`src/rtl/serial_adder.sv`:
```
// Digit-serial adder/subtractor: DIGIT bits per clock, LSB digit first, with a
// registered carry between digits and results held until the next operation.

module serial_adder_fa (
    input  logic a_i,
    input  logic b_i,
    input  logic c_i,
    output logic s_o,
    output logic c_o
);
    assign s_o = a_i ^ b_i ^ c_i;
    assign c_o = (a_i & b_i) | (a_i & c_i) | (b_i & c_i);
endmodule

// state | meaning
// IDLE  | waiting for start, results held
// RUN   | one digit per cycle, N cycles
// DONE  | one-cycle done pulse, new start accepted here
module serial_adder #(
    parameter int WIDTH = 8,
    parameter int DIGIT = 1
) (
    input  logic             clk,
    input  logic             rst_n,
    input  logic             start,
    input  logic             sub,
    input  logic [WIDTH-1:0] a,
    input  logic [WIDTH-1:0] b,
    input  logic             cin,
    output logic             busy,
    output logic             done,
    output logic [WIDTH-1:0] sum,
    output logic             cout,
    output logic             ovf
);
    localparam int N  = WIDTH / DIGIT;
    localparam int CW = (N > 1) ? $clog2(N) : 1;

    generate
        if (WIDTH < 2 || (WIDTH % DIGIT) != 0) begin : g_param_check
            $error("serial_adder: WIDTH must be >= 2 and a multiple of DIGIT");
        end
    endgenerate

    typedef enum logic [1:0] {IDLE, RUN, DONE} state_e;

    state_e           state_q, state_d;
    logic [WIDTH-1:0] a_q, a_d;
    logic [WIDTH-1:0] b_q, b_d;
    logic [WIDTH-1:0] res_q, res_d;
    logic [WIDTH-1:0] sum_q, sum_d;
    logic             carry_q, carry_d;
    logic             cout_q, cout_d;
    logic             ovf_q, ovf_d;
    logic [CW-1:0]    cnt_q, cnt_d;

    logic             accept;
    logic             last_digit;
    logic [DIGIT-1:0] slice_sum;
    logic [DIGIT:0]   slice_c;
    logic [WIDTH-1:0] res_shift;

    assign accept     = start && (state_q == IDLE || state_q == DONE);
    assign last_digit = (cnt_q == CW'(N - 1));

    // Carry-propagate slice over the low digit of the operand shift registers
    assign slice_c[0] = carry_q;
    generate
        for (genvar i = 0; i < DIGIT; i++) begin : g_slice
            serial_adder_fa u_fa (
                .a_i (a_q[i]),
                .b_i (b_q[i]),
                .c_i (slice_c[i]),
                .s_o (slice_sum[i]),
                .c_o (slice_c[i+1])
            );
        end
    endgenerate

    assign res_shift = WIDTH'({slice_sum, res_q} >> DIGIT);

    always_ff @(posedge clk or negedge rst_n) begin
        if (!rst_n) begin
            state_q <= IDLE;
        end else begin
            state_q <= state_d;
        end
    end

    always_comb begin
        state_d = state_q;
        case (state_q)
            IDLE:    if (start) state_d = RUN;
            RUN:     if (last_digit) state_d = DONE;
            DONE:    state_d = start ? RUN : IDLE;
            default: state_d = IDLE;
        endcase
    end

    always_comb begin
        busy = (state_q == RUN);
        done = (state_q == DONE);
    end

    // Subtraction folds into the adder as a + ~b + ~borrow_in
    always_comb begin
        a_d     = a_q;
        b_d     = b_q;
        res_d   = res_q;
        carry_d = carry_q;
        cnt_d   = cnt_q;
        sum_d   = sum_q;
        cout_d  = cout_q;
        ovf_d   = ovf_q;
        if (accept) begin
            a_d     = a;
            b_d     = sub ? ~b : b;
            carry_d = sub ? ~cin : cin;
            cnt_d   = '0;
        end else if (state_q == RUN) begin
            a_d     = a_q >> DIGIT;
            b_d     = b_q >> DIGIT;
            res_d   = res_shift;
            carry_d = slice_c[DIGIT];
            cnt_d   = cnt_q + CW'(1);
            if (last_digit) begin
                sum_d  = res_shift;
                cout_d = slice_c[DIGIT];
                ovf_d  = slice_c[DIGIT] ^ slice_c[DIGIT-1];
            end
        end
    end

    always_ff @(posedge clk or negedge rst_n) begin
        if (!rst_n) begin
            a_q     <= '0;
            b_q     <= '0;
            res_q   <= '0;
            carry_q <= 1'b0;
            cnt_q   <= '0;
            sum_q   <= '0;
            cout_q  <= 1'b0;
            ovf_q   <= 1'b0;
        end else begin
            a_q     <= a_d;
            b_q     <= b_d;
            res_q   <= res_d;
            carry_q <= carry_d;
            cnt_q   <= cnt_d;
            sum_q   <= sum_d;
            cout_q  <= cout_d;
            ovf_q   <= ovf_d;
        end
    end

    assign sum  = sum_q;
    assign cout = cout_q;
    assign ovf  = ovf_q;

endmodule
```
`config.mk`:
```
export PLATFORM = ihp-sg13g2
export DESIGN_NAME = serial_adder
export DESIGN_NICKNAME = d
export VERILOG_FILES = /design/src/rtl/serial_adder.sv
export SDC_FILE = /design/constraint.sdc
export NUM_CORES = 1
export LEC_CHECK = 0
export ABC_CLOCK_PERIOD_IN_PS = 900
export BUFFER_PORTS_ARGS = -buffer_cell sg13g2_buf_2
export CAP_MARGIN = 10
export CORE_MARGIN = 25
export CORE_UTILIZATION = 51
export CTS_BUF_LIST = sg13g2_buf_8
export DETAILED_ROUTE_END_ITERATION = 8
export GPL_ROUTABILITY_DRIVEN = 0
export MAX_ROUTING_LAYER = Metal4
export PLACE_DENSITY = 0.86
export SLEW_MARGIN = 30
export SYNTH_ARGS = -nofsm -noshare
export SYNTH_HDL_FRONTEND = slang
export SYNTH_SLANG_ARGS = --single-unit
```
`constraint.sdc`:
```
create_clock -name clk -period 0.9 [get_ports clk]
set_input_delay 0.045 -clock clk [delete_from_list [all_inputs] [get_ports clk]]
set_output_delay 0.045 -clock clk [all_outputs]
set_load 0.005 [all_outputs]
```
==> impl_metrics.yaml, run 1 <==
worst_setup_path:
  r2r_start: "state_q[1]"
  cp_num_buf_inv: 2
  critical_path_class: "register to register"
  cpLargestDelayFamily: "simple AND/OR/NAND/NOR gates"
  crit_path_start: "state_q[1]"
  crit_path_start_kind: "register"
  crit_path_max_incr_delay_ns: 0.18
  rr_worst_depth: 5
  cp_max_fo: 8
  r2r-end: "sum[1]"
  end_kind: "register"
  required_ns: 0.95
  r2r_slack_ns: 0.008
  path_depth: 5
  worstPathCellList: "nand2b_2 -> inv_8 -> nand4_1 -> buf_4 -> mux2_1"
  crit_path_end: "sum[1]"
  cpMaxStageDelayCell: "dfrbpq_2"
  worst_ep_arrival_time_ns: 0.94
placed_design:
  dp_cells: 194
  port_buffers: 32
  hpwl_mm: 4.12
detailed_routing:
  drcViolationCount: 0
  wl_metal2_mm: 2.83
  via_per_inst: 5.81
  drt-pass1-iter-count: 4
  metal4_length_um: 149
  wl_per_cell_um: 26.0
  dr_wl_metal3_mm: 2.56
  ant_nets: 0
  drt_wl_total_mm: 5.55
  via_count: 1237
  drtIter0Drc: 87
timing:
  finalMaxSlewViolations: 0
  setup_violations: 0
  rsz0062_at_grt: "yes"
  drv_fanout: 0
  hold_violations: 0
  clock.fmax_mhz: 1120
  min_period_over_period_pct: 99.2
  relSlewSlack_pct: 90.2
  fin_crit_ns: 0.892
  fin_skew_ns: 0.00335
  worstMarginPinSlew_ns: 0.246
floorplan:
  num_rows: 20
  pin_count: 33
  initial_core_util_pct: 53.5
  fp.dieH_um: 129
  die_w_um: 129
  design.die.area_um2: 16600
  num_tap_cells: 0
  coreArea_um2: 5910
finish:
  multi_input_area_um2: 1100
  mostFrequentLayoutCells: "37 x dfrbpq_1, 35 x buf_2, 25 x mux2_1"
  final_util_pct: 65.6
  fin_cells: 213
  drive_gt1_share_pct: 25.4
  syn2layout_area_growth_pct: 22.7
  final_common_cell: "dfrbpq_1"
  antenna_cells: 0
  regArea_um2: 1910
  nNetsFinal: 229
  fill_cells: 283
clock_tree:
  cts_max_level: 3
  cts.sinks: 39
  clkLatencyLatePin_ns: 0.17
  clockBufferDepth: 2
  cts_tree: "built"
  cts-root-buf: "buf_8"
  clk_pin_slew_ns: 0.03
  cts_buffers: 9
synthesis:
  yosysTopAreaCell: "dfrbpq_1"
  synth-seq-cells: 39
  yosys.area_share.simple_pct: 5.85
  netlist_instances: 148
  synth_fp_nets: 169
  synth_warnings: 1
  seq_area_frac_synth_pct: 60.4
  muxShareOfSynthArea_pct: 14.3
  synth_top_cell_area_share_pct: 60.4
  ys_types: 21
  synth-compound-area-share_pct: 8.77
  syn_area_per_cell_um2: 21.4
  syn_area_um2: 3160
  synth_area_leaders: "dfrbpq_1 60%, mux2_1 14%, o21ai_1 4.6%"
  yosys.area_share.xor_xnor_pct: 5.51
  synth_comb_area_leader: "multiplexers"
global_routing:
  grt_usage_pct: 6.75
  grt_pass1_wl_mm: 8.50
  grt_antenna_before_repair: 0
  globalRoute.totalOverflow: 0
  grt_pass1_vias: 1340
  grt_max_degree: 9
pwr:
  p_leak_nw: 154
  powerDensity_nw_per_um2: 1750
  max-vdd-ir-drop_mv: 19.0
hold_path:
  hp-class: "input port to register"
  min_from: "a[7]"
status:
  outcome: "complete, no violations"
job:
  maxCapViolCount: 0
## worst min-delay path by stage
stage,endpoint,slack [ns],depth (start not counted)
4_1_cts,a_q[7],0.03,3
3_3_place_gp,a_q[7],0.21,3
6_report,a_q[7],0.04,3
2_1_floorplan,a_q[0],0.14,0
3_5_place_dp,a_q[7],0.22,3
5_1_grt,a_q[7],0.03,3
## synthesized netlist by cell type
cell / number
dfrbpq_1: 39
mux2_1: 25
o21ai_1: 16
inv_1: 14
a22oi_1: 11
xor2_1: 9
buf_1: 5
nand2_1: 5
nand3_1: 5
nor2_1: 3
xnor2_1: 3
buf_4: 2
nand2b_1: 2
nor2b_1: 2
a21o_1: 1
and2_1: 1
and3_1: 1
buf_2: 1
inv_4: 1
nand3b_1: 1
nand4_1: 1
## routing by layer
layer	GRT usage (%)	part of all wire, %	vias to the layer above
Metal3	7.97	46	21
Metal1	-	-	662
Metal4	0.314	2.7	0
Metal2	11.6	51	554
Metal5	-	0	-
## worst reg2reg max path, stage delays in order, from the launching register on
cell      delay (ns)
dfrbpq_2        0.18
nand2b_2        0.16
inv_8           0.04
nand4_1         0.12
buf_4           0.14
mux2_1          0.14
## logic make-up after synthesis
family	Yosys count
flip-flops	39
AO/OA/AOI/OAI	28
multiplexers	25
buffers and inverters	23
AND/OR/NAND/NOR	21
XOR/XNOR	12
## stage by stage
stage	total power, W	TNS (ns)	cell area, um2	hold slack (ns)	setup WS, ns
6_report	0.00680	0	3880	0.0389	0.00763
5_1_grt	0.00717	-0.485	3880	0.0292	-0.0554
4_1_cts	0.00682	-0.123	3860	0.0329	-0.0240
3_5_place_dp	0.00555	-0.0427	3580	0.216	-0.00998
3_3_place_gp	0.00546	0	3580	0.205	0.0102
2_1_floorplan	0.00493	-0.00276	3180	0.141	-0.000306
## area by class of cell
type / instances / area share [%]
clock buffers: 9 / 5.47
clock inverters: 7 / 0.982
inverters: 15 / 2.43
multi-input cells: 86 / 28.3
flip-flops and latches: 39 / 49.3
repair buffers: 57 / 13.5
## where the power goes
group / switching (W) / internal [W]
Clock: 0.000460 / 0.000757
Combinational: 0.000757 / 0.00102
Sequential: 0.000332 / 0.00348
Total: 0.00155 / 0.00526
## sequential cells by signal, summed over array words and instances, names as in the netlist
register and count:
state_q 2, ovf 1, a_q 8, b_q 8, cout 1, cnt_q 3
res_q 7, sum 8, carry_q 1
## what timing repair did
| action | 4_1_cts | 5_1_grt |
|---|---|---|
| setup buffers | 3 | 0 |
| endpoints found under the setup margin | 22 | 31 |
| cloned | 0 | 0 |
| hold buffers | 0 | 0 |
| resized for setup | 1 | 6 |
(Power assumes the default switching activity.)
==> run 2: changes to the inputs <==
ABC_CLOCK_PERIOD_IN_PS = 800   (was 900)
clock period = 0.8 ns   (was 0.9 ns; I/O delays follow)
==> impl_metrics.yaml, run 2 (synthesized netlist as in run 1, its figures left out) <==
status:
  outcome: "finished with violations"
  violations: "setup timing"
detailed_routing:
  via_count: 1283
  drt-pass1-iter-count: 4
  wl_metal2_mm: 3.03
  drcViolationCount: 0
  ant_nets: 0
  dr_wl_metal3_mm: 2.62
  via_per_inst: 5.81
  metal4_length_um: 58
  drtIter0Drc: 66
  drt_wl_total_mm: 5.71
  top_layer: "Metal4"
  wl_per_cell_um: 25.8
global_routing:
  globalRoute.totalOverflow: 0
  grt_antenna_before_repair: 0
  grt_max_degree: 9
  grt_pass1_vias: 1373
  grt_usage_pct: 7.12
  grt_pass1_wl_mm: 9.06
worst_setup_path:
  required_ns: 0.84
  worst_ep_arrival_time_ns: 0.97
  crit_path_start_kind: "register"
  cp_max_fo: 5
  end_kind: "register"
  r2r_start: "state_q[1]"
  r2r-end: "b_q[3]"
  r2r_slack_ns: -0.14
  critical_path_class: "register to register"
  rr_worst_depth: 7
clock_tree:
  cts.sinks: 39
  cts_tree: "built"
  cts_max_level: 3
  cts_buffers: 9
  clk_pin_slew_ns: 0.03
  cts-root-buf: "buf_8"
  clkLatencyLatePin_ns: 0.17
  clockBufferDepth: 2
pwr:
  p_switching_w: 0.00187
  p_leak_nw: 147
  powerDensity_nw_per_um2: 2010
  intPower_w: 0.00634
  seq_power_share_pct: 52.1
  combPwrFrac_pct: 31.3
  p_sw_share_pct: 22.7
  max-vdd-ir-drop_mv: 20.6
  p_clk_share_pct: 16.6
timing:
  rsz0062_at_grt: "yes"
  worstMarginPinSlew_ns: 0.214
  hold_violations: 0
  clock.fmax_mhz: 1070
  drv_fanout: 0
  relSlewSlack_pct: 91.5
  whs_ns: 0.0343
  finalMaxSlewViolations: 0
  setup_slack_ns: -0.135
  fin_crit_ns: 0.935
  min_period_over_period_pct: 117
  setup_violations: 38
  fin_skew_ns: 0.00265
floorplan:
  die_w_um: 129
  design.die.area_um2: 16600
  fp.dieH_um: 129
  pin_count: 33
  initial_core_util_pct: 53.5
  num_rows: 20
  coreArea_um2: 5910
  num_tap_cells: 0
finish:
  final_util_pct: 69.1
  nNetsFinal: 237
  syn2layout_area_growth_pct: 29.3
  drive_gt1_share_pct: 26.7
  antenna_cells: 0
  multi_input_area_um2: 1090
  fill_cells: 270
  final_design_area_no_fill_um2: 4090
  regArea_um2: 1910
  final_common_cell: "dfrbpq_1"
  mostFrequentLayoutCells: "38 x dfrbpq_1, 35 x buf_2, 25 x mux2_1"
hold_path:
  min_from: "a[7]"
  whs_path_depth: 3
  hp-class: "input port to register"
  hold_end: "a_q[7]"
placed_design:
  hpwl_mm: 4.28
  placed_area_um2: 3630
  pre_cts_ws_ns: -0.137
  port_buffers: 32
job:
  maxCapViolCount: 0
-- run 2: final cells by class --
class,instances,area share (%)
Sequential cell,39,46.8
Multi-Input combinational cell,86,26.8
Timing Repair Buffer,65,18.1
Clock buffer,9,5.19
Inverter,15,2.31
Clock inverter,7,0.932
-- run 2: worst max-delay path: stages (launching register included) --
cell      delay [ns]
dfrbpq_1        0.18
nand2b_1        0.08
buf_4           0.11
buf_4           0.10
buf_8           0.08
nand2_2         0.07
buf_2           0.11
o21ai_1         0.09
-- run 2: per-stage QoR --
| stage | cells | power, W | setup TNS [ns] |
|---|---|---|---|
| final | 221 | 0.00821 | -3.70 |
| after global routing | 221 | 0.00864 | -5.29 |
| after CTS | 220 | 0.00825 | -2.79 |
| after detailed placement | 199 | 0.00634 | -2.79 |
| after global placement | 199 | 0.00622 | -2.25 |
| after floorplan | 148 | 0.00556 | -1.17 |
-- run 2: layer usage --
| layer | track usage [%] | vias to the layer above |
|---|---|---|
| Metal4 | 0 | 0 |
| Metal5 | - | - |
| Metal1 | - | 678 |
| Metal2 | 12.8 | 588 |
| Metal3 | 8.23 | 17 |
-- run 2: what timing repair did --
action	CTS	global route
hold buffers	0	0
pin swaps	6	0
gates resized for setup	14	0
setup buffers	5	1
setup endpoints to repair	38	39
-- run 2: how the worst max path moves through the flow --
stage | from | endpoint | cells past startpoint | slack (ns)
after floorplan | state_q[1] | cout | 6 | -0.10
after CTS | state_q[1] | b_q[2] | 6 | -0.11
after global routing | state_q[1] | b_q[3] | 7 | -0.18
after global placement | state_q[1] | sum[1] | 5 | -0.09
after detailed placement | state_q[1] | sum[4] | 5 | -0.14
final | state_q[1] | b_q[3] | 7 | -0.14
-- run 2: power by group through the flow --
stage               Combinational (W)  Clock (W)  Sequential [W]
floorplan                     0.00135          0         0.00421
global placement              0.00196          0         0.00426
detailed placement            0.00204          0         0.00430
CTS                           0.00256    0.00140         0.00428
global route                  0.00281    0.00147         0.00436
finish                        0.00257    0.00136         0.00427
==> run 3: changes to the inputs <==
GPL_TIMING_DRIVEN = 0   (was default)
==> impl_metrics.yaml, run 3 (synthesized netlist as in run 1, its figures left out) <==
timing:
  rsz0062_at_grt: "yes"
  setup_slack_ns: -0.197
  fin_skew_ns: 0.00383
  worstMarginPinSlew_ns: 0.240
  drv_fanout: 0
  hold_violations: 0
  finalMaxSlewViolations: 0
  clock.fmax_mhz: 1000
  setup_tns_ns: -5.68
  fin_crit_ns: 0.997
  relSlewSlack_pct: 90.4
  min_period_over_period_pct: 125
  setup_violations: 38
placed_design:
  port_buffers: 31
  hpwl_mm: 4.28
worst_setup_path:
  crit_path_start_kind: "register"
  r2r_start: "state_q[1]"
  required_ns: 0.85
  critical_path_class: "register to register"
  cp_max_fo: 8
  crit_path_start: "state_q[1]"
  cpMaxStageDelayCell: "dfrbpq_1"
  worst_ep_arrival_time_ns: 1.05
  cp_num_buf_inv: 4
  crit_path_max_incr_delay_ns: 0.18
  cpLargestDelayFamily: "buffers and inverters"
  end_kind: "register"
  worstPathCellList: "nand2b_1 -> buf_8 -> inv_8 -> nand4_1 -> buf_4 -> buf_16 -> mux2_1"
finish:
  fill_cells: 256
  final_common_cell: "dfrbpq_1"
  antenna_cells: 0
  multi_input_area_um2: 1100
  mostFrequentLayoutCells: "38 x dfrbpq_1, 34 x buf_2, 25 x buf_8, 25 x mux2_1, 21 x buf_1"
  nNetsFinal: 245
  drive_gt1_share_pct: 28.8
  regArea_um2: 1910
  syn2layout_area_growth_pct: 34.5
floorplan:
  coreArea_um2: 5910
  initial_core_util_pct: 53.5
  die_w_um: 129
  pin_count: 33
  fp.dieH_um: 129
  design.die.area_um2: 16600
  num_tap_cells: 0
  num_rows: 20
clock_tree:
  hold_buffers: 0
  cts_buffers: 9
  cts_max_level: 3
  clk_pin_slew_ns: 0.03
  cts.sinks: 39
  clockBufferDepth: 2
  cts_tree: "built"
  cts-root-buf: "buf_8"
  clkLatencyLatePin_ns: 0.17
pwr:
  powerDensity_nw_per_um2: 1980
  p_clk_share_pct: 16.3
  seq_power_share_pct: 50.8
  max-vdd-ir-drop_mv: 15.8
  p_sw_share_pct: 22.7
  combPwrFrac_pct: 32.9
  intPower_w: 0.00652
  p_switching_w: 0.00191
  total_power_w: 0.00843
  p_leak_nw: 141
detailed_routing:
  ant_nets: 0
  drcViolationCount: 0
  drt-pass1-iter-count: 4
  wl_per_cell_um: 26.0
  via_per_inst: 5.66
  drt_wl_total_mm: 5.95
  drtIter0Drc: 90
  via_count: 1296
hold_path:
  hp-class: "input port to register"
  min_from: "a[7]"
global_routing:
  grt_usage_pct: 7.40
  grt_antenna_before_repair: 0
  grt_max_degree: 9
  grt_pass1_vias: 1403
  globalRoute.totalOverflow: 0
  grt_pass1_wl_mm: 9.32
job:
  maxCapViolCount: 0
status:
  outcome: "finished with violations"
  violations: "setup timing"
run 3: worst reg2reg max path, stage delays in order, from the launching register on:
cell,delay (ns)
dfrbpq_1,0.18
nand2b_1,0.11
buf_8,0.10
inv_8,0.02
nand4_1,0.13
buf_4,0.14
buf_16,0.08
mux2_1,0.13
run 3: routing by layer:
layer / GRT usage (%) / vias to the layer above / routed length, um
Metal1: - / 704 / -
Metal2: 13.6 / 575 / 3090
Metal3: 8.30 / 17 / 2720
Metal4: 0 / 0 / 146
Metal5: - / - / 0
run 3: cell type report:
| type | count | share of cell area, % |
|---|---|---|
| Buffer | 8 | 3.16 |
| Clock buffer | 9 | 4.99 |
| Clock inverter | 7 | 0.896 |
| Inverter | 15 | 2.26 |
| Multi-Input combinational cell | 86 | 25.8 |
| Sequential cell | 39 | 44.9 |
| Timing Repair Buffer | 65 | 18.0 |
run 3: final timing paths:
check,to,slack (ns),cells past startpoint
setup / recovery,sum[5],-0.20,7
hold / removal,a_q[7],0.03,3
setup reg to reg,sum[5],-0.20,7
hold reg to reg,b_q[7],0.29,2
max in group asynchronous,res_q[2],0.16,4
min in group asynchronous,a_q[3],0.19,2
run 3: power groups by stage:
| stage | Sequential (W) | Clock (W) | Combinational, W |
|---|---|---|---|
| floorplan | 0.00421 | 0 | 0.00135 |
| global route | 0.00437 | 0.00149 | 0.00302 |
| finish | 0.00428 | 0.00137 | 0.00277 |
| global placement | 0.00427 | 0 | 0.00180 |
| CTS | 0.00429 | 0.00140 | 0.00259 |
| detailed placement | 0.00432 | 0 | 0.00193 |
run 3: metrics by stage:
stage          setup WS, ns  area (um2)  utilization, %  hold slack (ns)  instances
6_report             -0.197        4250            71.9           0.0272        229
5_1_grt              -0.252        4250            71.9           0.0187        229
4_1_cts              -0.181        4160            70.3           0.0207        224
3_5_place_dp         -0.391        3570            60.3            0.216        193
3_3_place_gp         -0.174        3460            58.6            0.203        179
2_1_floorplan        -0.100        3180               -            0.136        148
run 3: repair_timing:
action                                  in CTS  in global routing
endpoints found under the setup margin      36                 40
resized for setup                           33                  7
pin swaps                                    4                  4
setup buffers                               17                  5
